--- src/rtl/opm_write_sequencer_pkg.sv ---
// Shared definitions for the OPM write sequencer: FSM encodings, parameter defaults
// and the buffered register/data pair layout.
package opm_write_sequencer_pkg;

    localparam logic [2:0] ST_IDLE       = 3'd0;
    localparam logic [2:0] ST_ADDR_SETUP = 3'd1;
    localparam logic [2:0] ST_ADDR_STB   = 3'd2;
    localparam logic [2:0] ST_GAP        = 3'd3;
    localparam logic [2:0] ST_DATA_SETUP = 3'd4;
    localparam logic [2:0] ST_DATA_STB   = 3'd5;
    localparam logic [2:0] ST_SETTLE     = 3'd6;
    localparam logic [2:0] ST_BUSY_WAIT  = 3'd7;

    localparam int DEF_DEPTH       = 16;
    localparam int DEF_STROBE_LEN  = 2;
    localparam int DEF_GAP_LEN     = 4;
    localparam int DEF_BUSY_SETTLE = 2;
    localparam int DEF_TIMEOUT     = 1023;

    typedef struct packed {
        logic [7:0] reg_addr;
        logic [7:0] data;
    } opm_pair_t;

    // A zero gap still needs one cycle so din never moves on the strobe release edge.
    function automatic int unsigned at_least_one(input int unsigned v);
        return (v == 0) ? 1 : v;
    endfunction

endpackage

--- src/rtl/opm_wr_fifo.sv ---
// 16-bit wide synchronous FIFO holding pending register/data pairs, with occupancy output.
// Read data is the head entry, available combinationally while not empty.
module opm_wr_fifo #(
    parameter int DEPTH = 16
) (
    input  logic                     clk_i,
    input  logic                     rst_ni,
    input  logic                     push_i,
    input  logic [15:0]              wdata_i,
    input  logic                     pop_i,
    output logic [15:0]              rdata_o,
    output logic                     full_o,
    output logic                     empty_o,
    output logic [$clog2(DEPTH):0]   level_o
);
    localparam int AW = $clog2(DEPTH);
    localparam int LW = AW + 1;

    logic [15:0]   mem [DEPTH];
    logic [AW-1:0] wr_ptr_q, rd_ptr_q;
    logic [LW-1:0] count_q, count_d;
    logic          do_push, do_pop;

    assign full_o  = (count_q == LW'(DEPTH));
    assign empty_o = (count_q == '0);
    assign level_o = count_q;
    assign rdata_o = mem[rd_ptr_q];

    assign do_pop  = pop_i & ~empty_o;
    // When full, a push is still taken if the head leaves on the same edge.
    assign do_push = push_i & (~full_o | do_pop);

    always_comb begin
        count_d = count_q;
        case ({do_push, do_pop})
            2'b10:   count_d = count_q + LW'(1);
            2'b01:   count_d = count_q - LW'(1);
            default: count_d = count_q;
        endcase
    end

    always_ff @(posedge clk_i) begin
        if (do_push) begin
            mem[wr_ptr_q] <= wdata_i;
        end
    end

    always_ff @(posedge clk_i or negedge rst_ni) begin
        if (!rst_ni) begin
            wr_ptr_q <= '0;
            rd_ptr_q <= '0;
            count_q  <= '0;
        end else begin
            if (do_push) wr_ptr_q <= wr_ptr_q + AW'(1);
            if (do_pop)  rd_ptr_q <= rd_ptr_q + AW'(1);
            count_q <= count_d;
        end
    end

endmodule

--- src/rtl/opm_write_sequencer.sv ---
// Replays buffered OPM register writes into a jt51 as an address cycle then a data cycle,
// with strobes aligned to cen_p1 and a bounded wait on the core's busy flag.
module opm_write_sequencer
    import opm_write_sequencer_pkg::*;
#(
    parameter int DEPTH       = DEF_DEPTH,
    parameter int STROBE_LEN  = DEF_STROBE_LEN,
    parameter int GAP_LEN     = DEF_GAP_LEN,
    parameter int BUSY_SETTLE = DEF_BUSY_SETTLE,
    parameter int TIMEOUT     = DEF_TIMEOUT
) (
    input  logic                     ymclk,
    input  logic                     rst_n,
    input  logic                     req_valid,
    output logic                     req_ready,
    input  logic [7:0]               req_reg,
    input  logic [7:0]               req_data,
    input  logic                     cen_p1,
    input  logic                     opm_busy,
    output logic                     opm_cs_n,
    output logic                     opm_wr_n,
    output logic                     opm_a0,
    output logic [7:0]               opm_din,
    output logic [$clog2(DEPTH):0]   fifo_level,
    output logic                     idle,
    output logic                     timeout_err,
    input  logic                     clr_err,
    output logic [2:0]               dbg_state_o
);
    localparam int          TW      = (TIMEOUT < 2) ? 1 : $clog2(TIMEOUT);
    localparam logic [TW-1:0] TO_LAST = TW'(TIMEOUT - 1);
    localparam logic [7:0]  STB_L   = 8'(STROBE_LEN);
    localparam logic [7:0]  GAP_L   = 8'(at_least_one(GAP_LEN));
    localparam logic [7:0]  SET_L   = 8'(BUSY_SETTLE);

    // Request handshake: a pair is accepted on a rising edge where req_valid and req_ready are both 1.
    logic      fifo_full, fifo_empty, fifo_pop;
    logic [15:0] fifo_rdata;
    opm_pair_t head;

    assign req_ready = ~fifo_full;
    assign head      = fifo_rdata;

    opm_wr_fifo #(.DEPTH(DEPTH)) u_fifo (
        .clk_i   (ymclk),
        .rst_ni  (rst_n),
        .push_i  (req_valid & req_ready),
        .wdata_i ({req_reg, req_data}),
        .pop_i   (fifo_pop),
        .rdata_o (fifo_rdata),
        .full_o  (fifo_full),
        .empty_o (fifo_empty),
        .level_o (fifo_level)
    );

    logic [2:0]    state_q, state_d;
    logic [7:0]    cnt_q, cnt_d;
    logic [TW-1:0] to_cnt_q, to_cnt_d;
    logic          cs_n_q, cs_n_d;
    logic          a0_q, a0_d;
    logic [7:0]    din_q, din_d;
    logic [7:0]    data_q, data_d;
    logic          err_q, err_d;
    logic          timeout_hit;

    always_comb begin
        state_d     = state_q;
        cnt_d       = cnt_q;
        to_cnt_d    = to_cnt_q;
        cs_n_d      = cs_n_q;
        a0_d        = a0_q;
        din_d       = din_q;
        data_d      = data_q;
        fifo_pop    = 1'b0;
        timeout_hit = 1'b0;
        case (state_q)
            ST_IDLE: begin
                if (!fifo_empty) begin
                    fifo_pop = 1'b1;
                    a0_d     = 1'b0;
                    din_d    = head.reg_addr;
                    data_d   = head.data;
                    state_d  = ST_ADDR_SETUP;
                end
            end
            ST_ADDR_SETUP, ST_DATA_SETUP: begin
                if (cen_p1) begin
                    cs_n_d  = 1'b0;
                    cnt_d   = STB_L;
                    state_d = (state_q == ST_ADDR_SETUP) ? ST_ADDR_STB : ST_DATA_STB;
                end
            end
            ST_ADDR_STB: begin
                if (cnt_q <= 8'd1) begin
                    cs_n_d  = 1'b1;
                    cnt_d   = GAP_L;
                    state_d = ST_GAP;
                end else begin
                    cnt_d = cnt_q - 8'd1;
                end
            end
            ST_GAP: begin
                if (cnt_q <= 8'd1) begin
                    a0_d    = 1'b1;
                    din_d   = data_q;
                    state_d = ST_DATA_SETUP;
                end else begin
                    cnt_d = cnt_q - 8'd1;
                end
            end
            ST_DATA_STB: begin
                if (cnt_q <= 8'd1) begin
                    cs_n_d   = 1'b1;
                    to_cnt_d = '0;
                    cnt_d    = SET_L;
                    state_d  = (SET_L == 8'd0) ? ST_BUSY_WAIT : ST_SETTLE;
                end else begin
                    cnt_d = cnt_q - 8'd1;
                end
            end
            ST_SETTLE: begin
                if (cnt_q <= 8'd1) begin
                    state_d = ST_BUSY_WAIT;
                end else begin
                    cnt_d = cnt_q - 8'd1;
                end
            end
            ST_BUSY_WAIT: begin
                if (!opm_busy) begin
                    state_d = ST_IDLE;
                end else if (to_cnt_q == TO_LAST) begin
                    timeout_hit = 1'b1;
                    state_d     = ST_IDLE;
                end else begin
                    to_cnt_d = to_cnt_q + TW'(1);
                end
            end
            default: state_d = ST_IDLE;
        endcase
        // A fresh timeout outranks a clear landing on the same edge.
        err_d = timeout_hit ? 1'b1 : (clr_err ? 1'b0 : err_q);
    end

    always_ff @(posedge ymclk or negedge rst_n) begin
        if (!rst_n) begin
            state_q  <= ST_IDLE;
            cnt_q    <= '0;
            to_cnt_q <= '0;
            cs_n_q   <= 1'b1;
            a0_q     <= 1'b0;
            din_q    <= '0;
            data_q   <= '0;
            err_q    <= 1'b0;
        end else begin
            state_q  <= state_d;
            cnt_q    <= cnt_d;
            to_cnt_q <= to_cnt_d;
            cs_n_q   <= cs_n_d;
            a0_q     <= a0_d;
            din_q    <= din_d;
            data_q   <= data_d;
            err_q    <= err_d;
        end
    end

    assign opm_cs_n    = cs_n_q;
    assign opm_wr_n    = cs_n_q;
    assign opm_a0      = a0_q;
    assign opm_din     = din_q;
    assign idle        = (state_q == ST_IDLE) & fifo_empty;
    assign timeout_err = err_q;
    assign dbg_state_o = state_q;

endmodule

--- config.mk ---
export PLATFORM = asap7
export DESIGN_NAME = opm_write_sequencer
export DESIGN_NICKNAME = d
export VERILOG_FILES = /design/src/rtl/opm_write_sequencer_pkg.sv /design/src/rtl/opm_wr_fifo.sv /design/src/rtl/opm_write_sequencer.sv
export SDC_FILE = /design/constraint.sdc
export NUM_CORES = 1
export LEC_CHECK = 0
export BUFFER_PORTS_ARGS = -buffer_cell BUFx2_ASAP7_75t_R
export CORE_ASPECT_RATIO = 1.75
export CORE_MARGIN = 0.5
export CORE_UTILIZATION = 30
export CORNER = WC
export DETAILED_ROUTE_END_ITERATION = 10
export SYNTH_ARGS = -nofsm -noshare
export SYNTH_HDL_FRONTEND = slang
export SYNTH_SLANG_ARGS = --single-unit
--- constraint.sdc ---
# times in ps, capacitances in fF
create_clock -name ymclk -period 590 [get_ports ymclk]
set_clock_uncertainty 10 [all_clocks]
set_input_delay 88.5 -clock ymclk [delete_from_list [all_inputs] [get_ports ymclk]]
set_output_delay 88.5 -clock ymclk [all_outputs]
set_load 1 [all_outputs]
==> results.md, run 1 <==
- Fmax: 1.83 GHz
- Post-CTS setup buffers: 0
- Vias/cell: 7.13
- First-pass detailed-route iteration total: 4
- Area leader, netlist: DFFHQNx1
- Clock Power Share: 0.167
- First-pass GRT wire length: 7.06 mm
- Leakage power: 2500 nW
- Final Cycle Share: 0.928
- Yosys warning count: 1
- Number of global-route vias before repair: 12,700
- Fill cells: 3,152
- Switching pwr: 611 µW
- CP Capture Type: register
- Share of cells above drive strength 1: 0.213
- Post-route setup TNS: 0 ps
- Distinct cells, synth: 43
- Post-CTS Hold Buffers: 3
- Final Hold Fails: 0
- Flop pwr share: 0.506
- Fin crit period: 547 ps
- R2r setup slk: 43 ps
- Max-slew violations: 0
- Largest net degree at the start of global routing: 101
- Internal power: 1.47 mW
- Root buffer cell: BUFx8
- Overall Global Routing Usage: 0.0723
- Clock Tree Buf Depth: 3
- Worst hold slack: 7.09 ps
- DR vias: 14,000
- Switching portion of total power: 0.294
- RSZ-0062 raised after global routing: no
- Hold Crit Class: in2reg
- #FFs+latches synth: 309
- # IOs: 44
- CTS tree: done
- Synth Cell Area: 214 µm²
- Mapped Cells: 1,665
- Relative slew margins: 0.195
- Least-Margin Pin Slew: 258 ps
- Initial Utilization: 0.303
- Die X: 21.2 µm
- Post-CTS sizing: 0
- Core area: 705 µm²
- Largest cells by area after synthesis: DFFHQNx1, AO21x1, NOR2x1
- Max_cap viols: 0
- Power Density: 9160 nW/µm²
- Synth Area per Inst: 0.128 µm²
- Synth-to-Final Area Change: 6.36%
- Total gr overflow: 0
- HPWL Detailed: 2.95 mm
- Placer Congestion: 0.553
- Initial DRC count: 372
- DRC viols: 0
- Clock-pin slew on the worst setup and hold paths: 26 ps
- Worst Path Required: 691 ps
- Fin util: 0.322
- CTS Buf Count: 17
- Die Footprint: 769 µm²
- DIE HEIGHT: 36.3 µm
- Detail Route Antenna Nets: 0
- WL per Instance: 2.37 µm
- Peak supply drop: 2.32 mV
- Row cnt: 130
- Port-buffer cells: 43
- Worst-Skew Late Latency: 126 ps
- Share of the yosys chip area belonging to registers: 0.443
- Drt total wl: 4.63 mm
- Final setup viols: 0
- Ant. Diodes: 0
- Critical Setup Path Class: reg2reg
- Crit path launch type: register
- Crit path DAT: 648 ps
- CP Max Fanout: 32
- Comb pwr share: 0.327
- H-tree lvl count: 1
- Layout Nets: 1,709
- Status: completed
- Clock sink count: 309
- Share of Yosys cell area claimed by the top area cell type: 0.349
-- area by class of cell --
type | count | area [µm²] | area share
clock buffers | 25 | 6.34 | 0.0279
clock inverters | 4 | 0.598 | 0.00263
inverters | 164 | 7.23 | 0.0318
flip-flops and latches | 309 | 94.7 | 0.417
well taps | 260 | 7.58 | 0.0333
multi-input cells | 1050 | 101 | 0.444
tie cells | 53 | 2.32 | 0.0102
repair buffers | 91 | 7.67 | 0.0337
-- metal layers --
metal,GRT usage,up-vias,wire [µm]
M7,0,-,0
M6,0,0,0
M5,0.0130,0,74
M4,0.0126,45,298
M3,0.169,553,2540
M2,0.152,7852,1720
M1,-,5505,-
-- state kept, by name (all words and copies together) (netlist names) --
name,flops
u_fifo.level_o,5
u_fifo.rd_ptr_q,4
dbg_state_o,3
opm_a0,1
data_q,8
opm_din,8
to_cnt_q,10
opm_cs_n,1
timeout_err,1
u_fifo.mem,256
u_fifo.wr_ptr_q,4
cnt_q,8
-- stage by stage --
stage / power, mW / area (µm²) / instances / setup WS [ps]
2_1_floorplan: 1.67 / 216 / 1717 / 74.1
3_3_place_gp: 1.74 / 220 / 1923 / 62.3
3_5_place_dp: 1.75 / 220 / 1923 / 55.8
4_1_cts: 2.09 / 227 / 1955 / 48.5
5_1_grt: 2.16 / 227 / 1956 / 29.9
6_report: 2.08 / 227 / 1956 / 42.7
-- power by group through the flow --
stage | Sequential (mW) | Combinational (mW) | Clock (mW)
2_1_floorplan | 1.05 | 0.627 | 0
3_3_place_gp | 1.07 | 0.670 | 0
6_report | 1.05 | 0.681 | 0.347
5_1_grt | 1.07 | 0.723 | 0.365
3_5_place_dp | 1.07 | 0.677 | 0
4_1_cts | 1.05 | 0.682 | 0.352
-- path summary, 6_finish.rpt --
path | startpoint | to | cells after the start
worst max-delay path | u_fifo.level_o[0] | u_fifo.mem[4][9] | 7
worst min-delay path | clr_err | timeout_err | 4
worst max register to register | u_fifo.level_o[0] | u_fifo.mem[4][9] | 7
worst min register to register | timeout_err | timeout_err | 1
max in group asynchronous | rst_n | data_q[7] | 4
min in group asynchronous | rst_n | u_fifo.level_o[2] | 3
-- logic make-up after synthesis --
logic type | Yosys count | share of synthesized area
adders and majority gates | 2 | 0.00157
AOI/OAI and AO/OA | 487 | 0.228
DFF | 309 | 0.443
and+or+nand+nor | 538 | 0.224
other | 1 | 0.000205
xor gates and xnor gates | 23 | 0.0176
buffers and inverters | 305 | 0.0847
-- cell usage after synthesis (all sizes together) --
| cell type | instances |
|---|---|
| OR5 | 10 |
| NAND2 | 137 |
| OR4 | 5 |
| AOI211 | 2 |
| DFFHQN | 256 |
| AND4 | 10 |
| AOI21 | 5 |
| NOR2 | 266 |
| OAI22 | 3 |
| FA | 1 |
| OR3 | 41 |
| OA211 | 141 |
| INV | 164 |
| DFFASRHQN | 53 |
| MAJ | 1 |
| TIEHI | 1 |
| AO21 | 287 |
| XOR2 | 6 |
| AND2 | 26 |
| OR2 | 10 |
| NOR3 | 1 |
| XNOR2 | 17 |
| OA33 | 16 |
| BUF | 141 |
| AO32 | 3 |
| AO22 | 1 |
| OA21 | 19 |
| AND5 | 3 |
| OAI21 | 10 |
| AND3 | 29 |
-- critical path, cell delays in order (launching register included) --
cell and delay (ps):
DFFASRHQNx1 118, AND4x2 53, AOI21x1 88, AND3x1 66
AND3x1 40, BUFx5 72, NOR2x1 33, AO21x1 37
-- cell usage in the layout, fill, tap and decap left out, types with 5 or more instances in the layout --
master,instances
AND2x2,25
AND4x1,8
OAI21x1,10
BUFx5,14
BUFx6f,5
AND3x1,29
BUFx2,70
OR3x1,40
NOR2x1,266
NAND2x1,137
AOI21x1,5
OA211x2,141
OA21x2,19
OR2x2,8
AO21x1,287
DFFHQNx1,256
TIEHIx1,53
INVx1,160
XNOR2x2,16
OA33x2,16
BUFx16f,14
DFFASRHQNx1,53
OR5x1,10
No activity file was read; power rests on OpenSTA's default activity.
==> run 2, diff against run 1 <==
PLACE_DENSITY = 0.52   (was default)
==> run 2 against run 1 <==
Compared with the run above: first-iteration DRC count is 6.2% lower; critical path type unchanged; clock-buffer cell count increased by 1; combinational power rose by 0.6%.
==> results.md, run 2 (synthesis results as in run 1) <==
- Status: completed
- DIE HEIGHT: 36.3 µm
- Max-slew violations: 0
- Die X: 21.2 µm
- HPWL Detailed: 3.09 mm
- CTS tree: done
- First-pass GRT wire length: 7.09 mm
- Max reg flops: 256
- WL per Instance: 2.38 µm
- CTS Buf Count: 18
- Flop pwr share: 0.503
- Largest net degree at the start of global routing: 59
- Worst Path Required: 692 ps
- Pre-CTS setup slack: 66.6 ps
- RSZ-0062 raised after global routing: no
- Commonest cells after routing, fill and taps aside: AO21x1, NOR2x1, DFFHQNx1
- H-tree lvl count: 1
- Layout Nets: 1,727
- Initial Utilization: 0.303
- Die Footprint: 769 µm²
- Row cnt: 130
- Leakage power: 2570 nW
- Detail Route Antenna Nets: 0
- Vias/cell: 6.98
- Fmax: 1.88 GHz
- Crit path DAT: 635 ps
- CP Capture Type: register
- Setup slack after layout: 56.8 ps
- CP max-delay cell: DFFASRHQNx1
- Most common cell after layout, fill and taps aside: AO21x1
- Share of cells above drive strength 1: 0.222
- Post-CTS setup buffers: 0
- Relative slew margins: 0.348
- Post-route setup TNS: 0 ps
- Final setup viols: 0
- Hold Crit Class: in2async
- DRC viols: 0
- Initial DRC count: 349
- Final Hold Fails: 0
- Internal power: 1.48 mW
- Port-buffer cells: 43
- First-pass detailed-route iteration total: 4
- # IOs: 44
- Least-Margin Pin Slew: 209 ps
- Critical Setup Path Class: reg2reg
- Crit path launch type: register
- Overall Global Routing Usage: 0.0730
- Switching portion of total power: 0.292
- Total gr overflow: 0
- Clock-pin slew on the worst setup and hold paths: 24 ps
- Clock Power Share: 0.169
- Core area: 705 µm²
- Comb pwr share: 0.328
- Drt total wl: 4.70 mm
- Placer Congestion: 0.548
- CP Cell Sequence: BUFx6f > BUFx6f > NAND2x1 > OA211x2 > OR3x1 > OA211x2 > OR3x1 > OA21x2
- Max_cap viols: 0
- Clock sink count: 309
- Slowest cell delay on critical path: 98 ps
- Fin crit period: 533 ps
- Switching pwr: 609 µW
- Synth-to-Final Area Change: 7.43%
- DR vias: 13,800
- Power Density: 9090 nW/µm²
- Peak supply drop: 2.22 mV
- Regs by FF count: u_fifo.mem: 256 flops, to_cnt_q: 10 flops
- Ant. Diodes: 0
- Worst-Skew Late Latency: 126 ps
- Final Cycle Share: 0.904
- CP Max Fanout: 58
- Number of global-route vias before repair: 12,500
- Root buffer cell: BUFx8
- Top reg by flops: u_fifo.mem
- Clock Tree Buf Depth: 3
## run 2: cell types whose count changed in the layout (fill, tap and decap cells not counted), sizes merged
cell / change
BUF: +18
CKINVDC: +1
## run 2: path summary, 6_finish.rpt
path	from	to	slack, ps	cells after the start
max	u_fifo.rd_ptr_q[0]	data_q[3]	57	8
min	rst_n	opm_din[2]	1	2
max reg2reg	u_fifo.rd_ptr_q[0]	data_q[3]	57	8
min reg2reg	timeout_err	timeout_err	73	1
max in group asynchronous	rst_n	to_cnt_q[0]	412	3
min in group ymclk	clr_err	timeout_err	8	4
## run 2: critical path: cells and delay by family (launching register included)
kind | cells | cell delay (ps)
buffers and inverters | 2 | 138
AO/OA/AOI/OAI | 3 | 143
flip-flops | 1 | 98
AND/OR/NAND/NOR | 3 | 119
## run 2: final cells by class
type	count	area, µm²
clock buffers	26	6.52
fillers	3294	475
inverters	164	7.23
flip-flops and latches	309	94.7
repair buffers	108	9.51
tie cells	53	2.32
clock inverters	5	0.889
multi-input cells	1050	101
well taps	260	7.58
## run 2: through the flow
| step | area (µm²) | hold slack [ps] | cells | utilization | power, mW |
|---|---|---|---|---|---|
| global route | 230 | 0.886 | 1975 | 0.326 | 2.16 |
| finish | 230 | 1.09 | 1975 | 0.326 | 2.09 |
| global placement | 222 | 72.1 | 1941 | 0.315 | 1.74 |
| floorplan | 216 | 35.7 | 1717 | - | 1.67 |
| CTS | 230 | 0.234 | 1975 | 0.326 | 2.10 |
| detailed placement | 222 | 73.7 | 1941 | 0.315 | 1.75 |
## run 2: per-layer routing
metal | share of wire | track usage | routed length (µm)
M2 | 0.39 | 0.157 | 1840
M3 | 0.54 | 0.170 | 2560
M4 | 0.053 | 0.0123 | 249
M5 | 0.012 | 0.0109 | 57
M6 | 0 | 0 | 0
M7 | 0 | 0 | 0
## run 2: what timing repair did
action,in CTS,in global routing
hold buffers,3,0
endpoints found under the hold margin,33,0
gates resized for setup,0,0
## run 2: power by group through the flow
| stage | Combinational (mW) | Clock [mW] | Sequential [mW] |
|---|---|---|---|
| after global routing | 0.727 | 0.373 | 1.06 |
| after floorplan | 0.627 | 0 | 1.05 |
| final | 0.685 | 0.353 | 1.05 |
| after global placement | 0.678 | 0 | 1.07 |
| after detailed placement | 0.682 | 0 | 1.07 |
| after CTS | 0.687 | 0.360 | 1.05 |
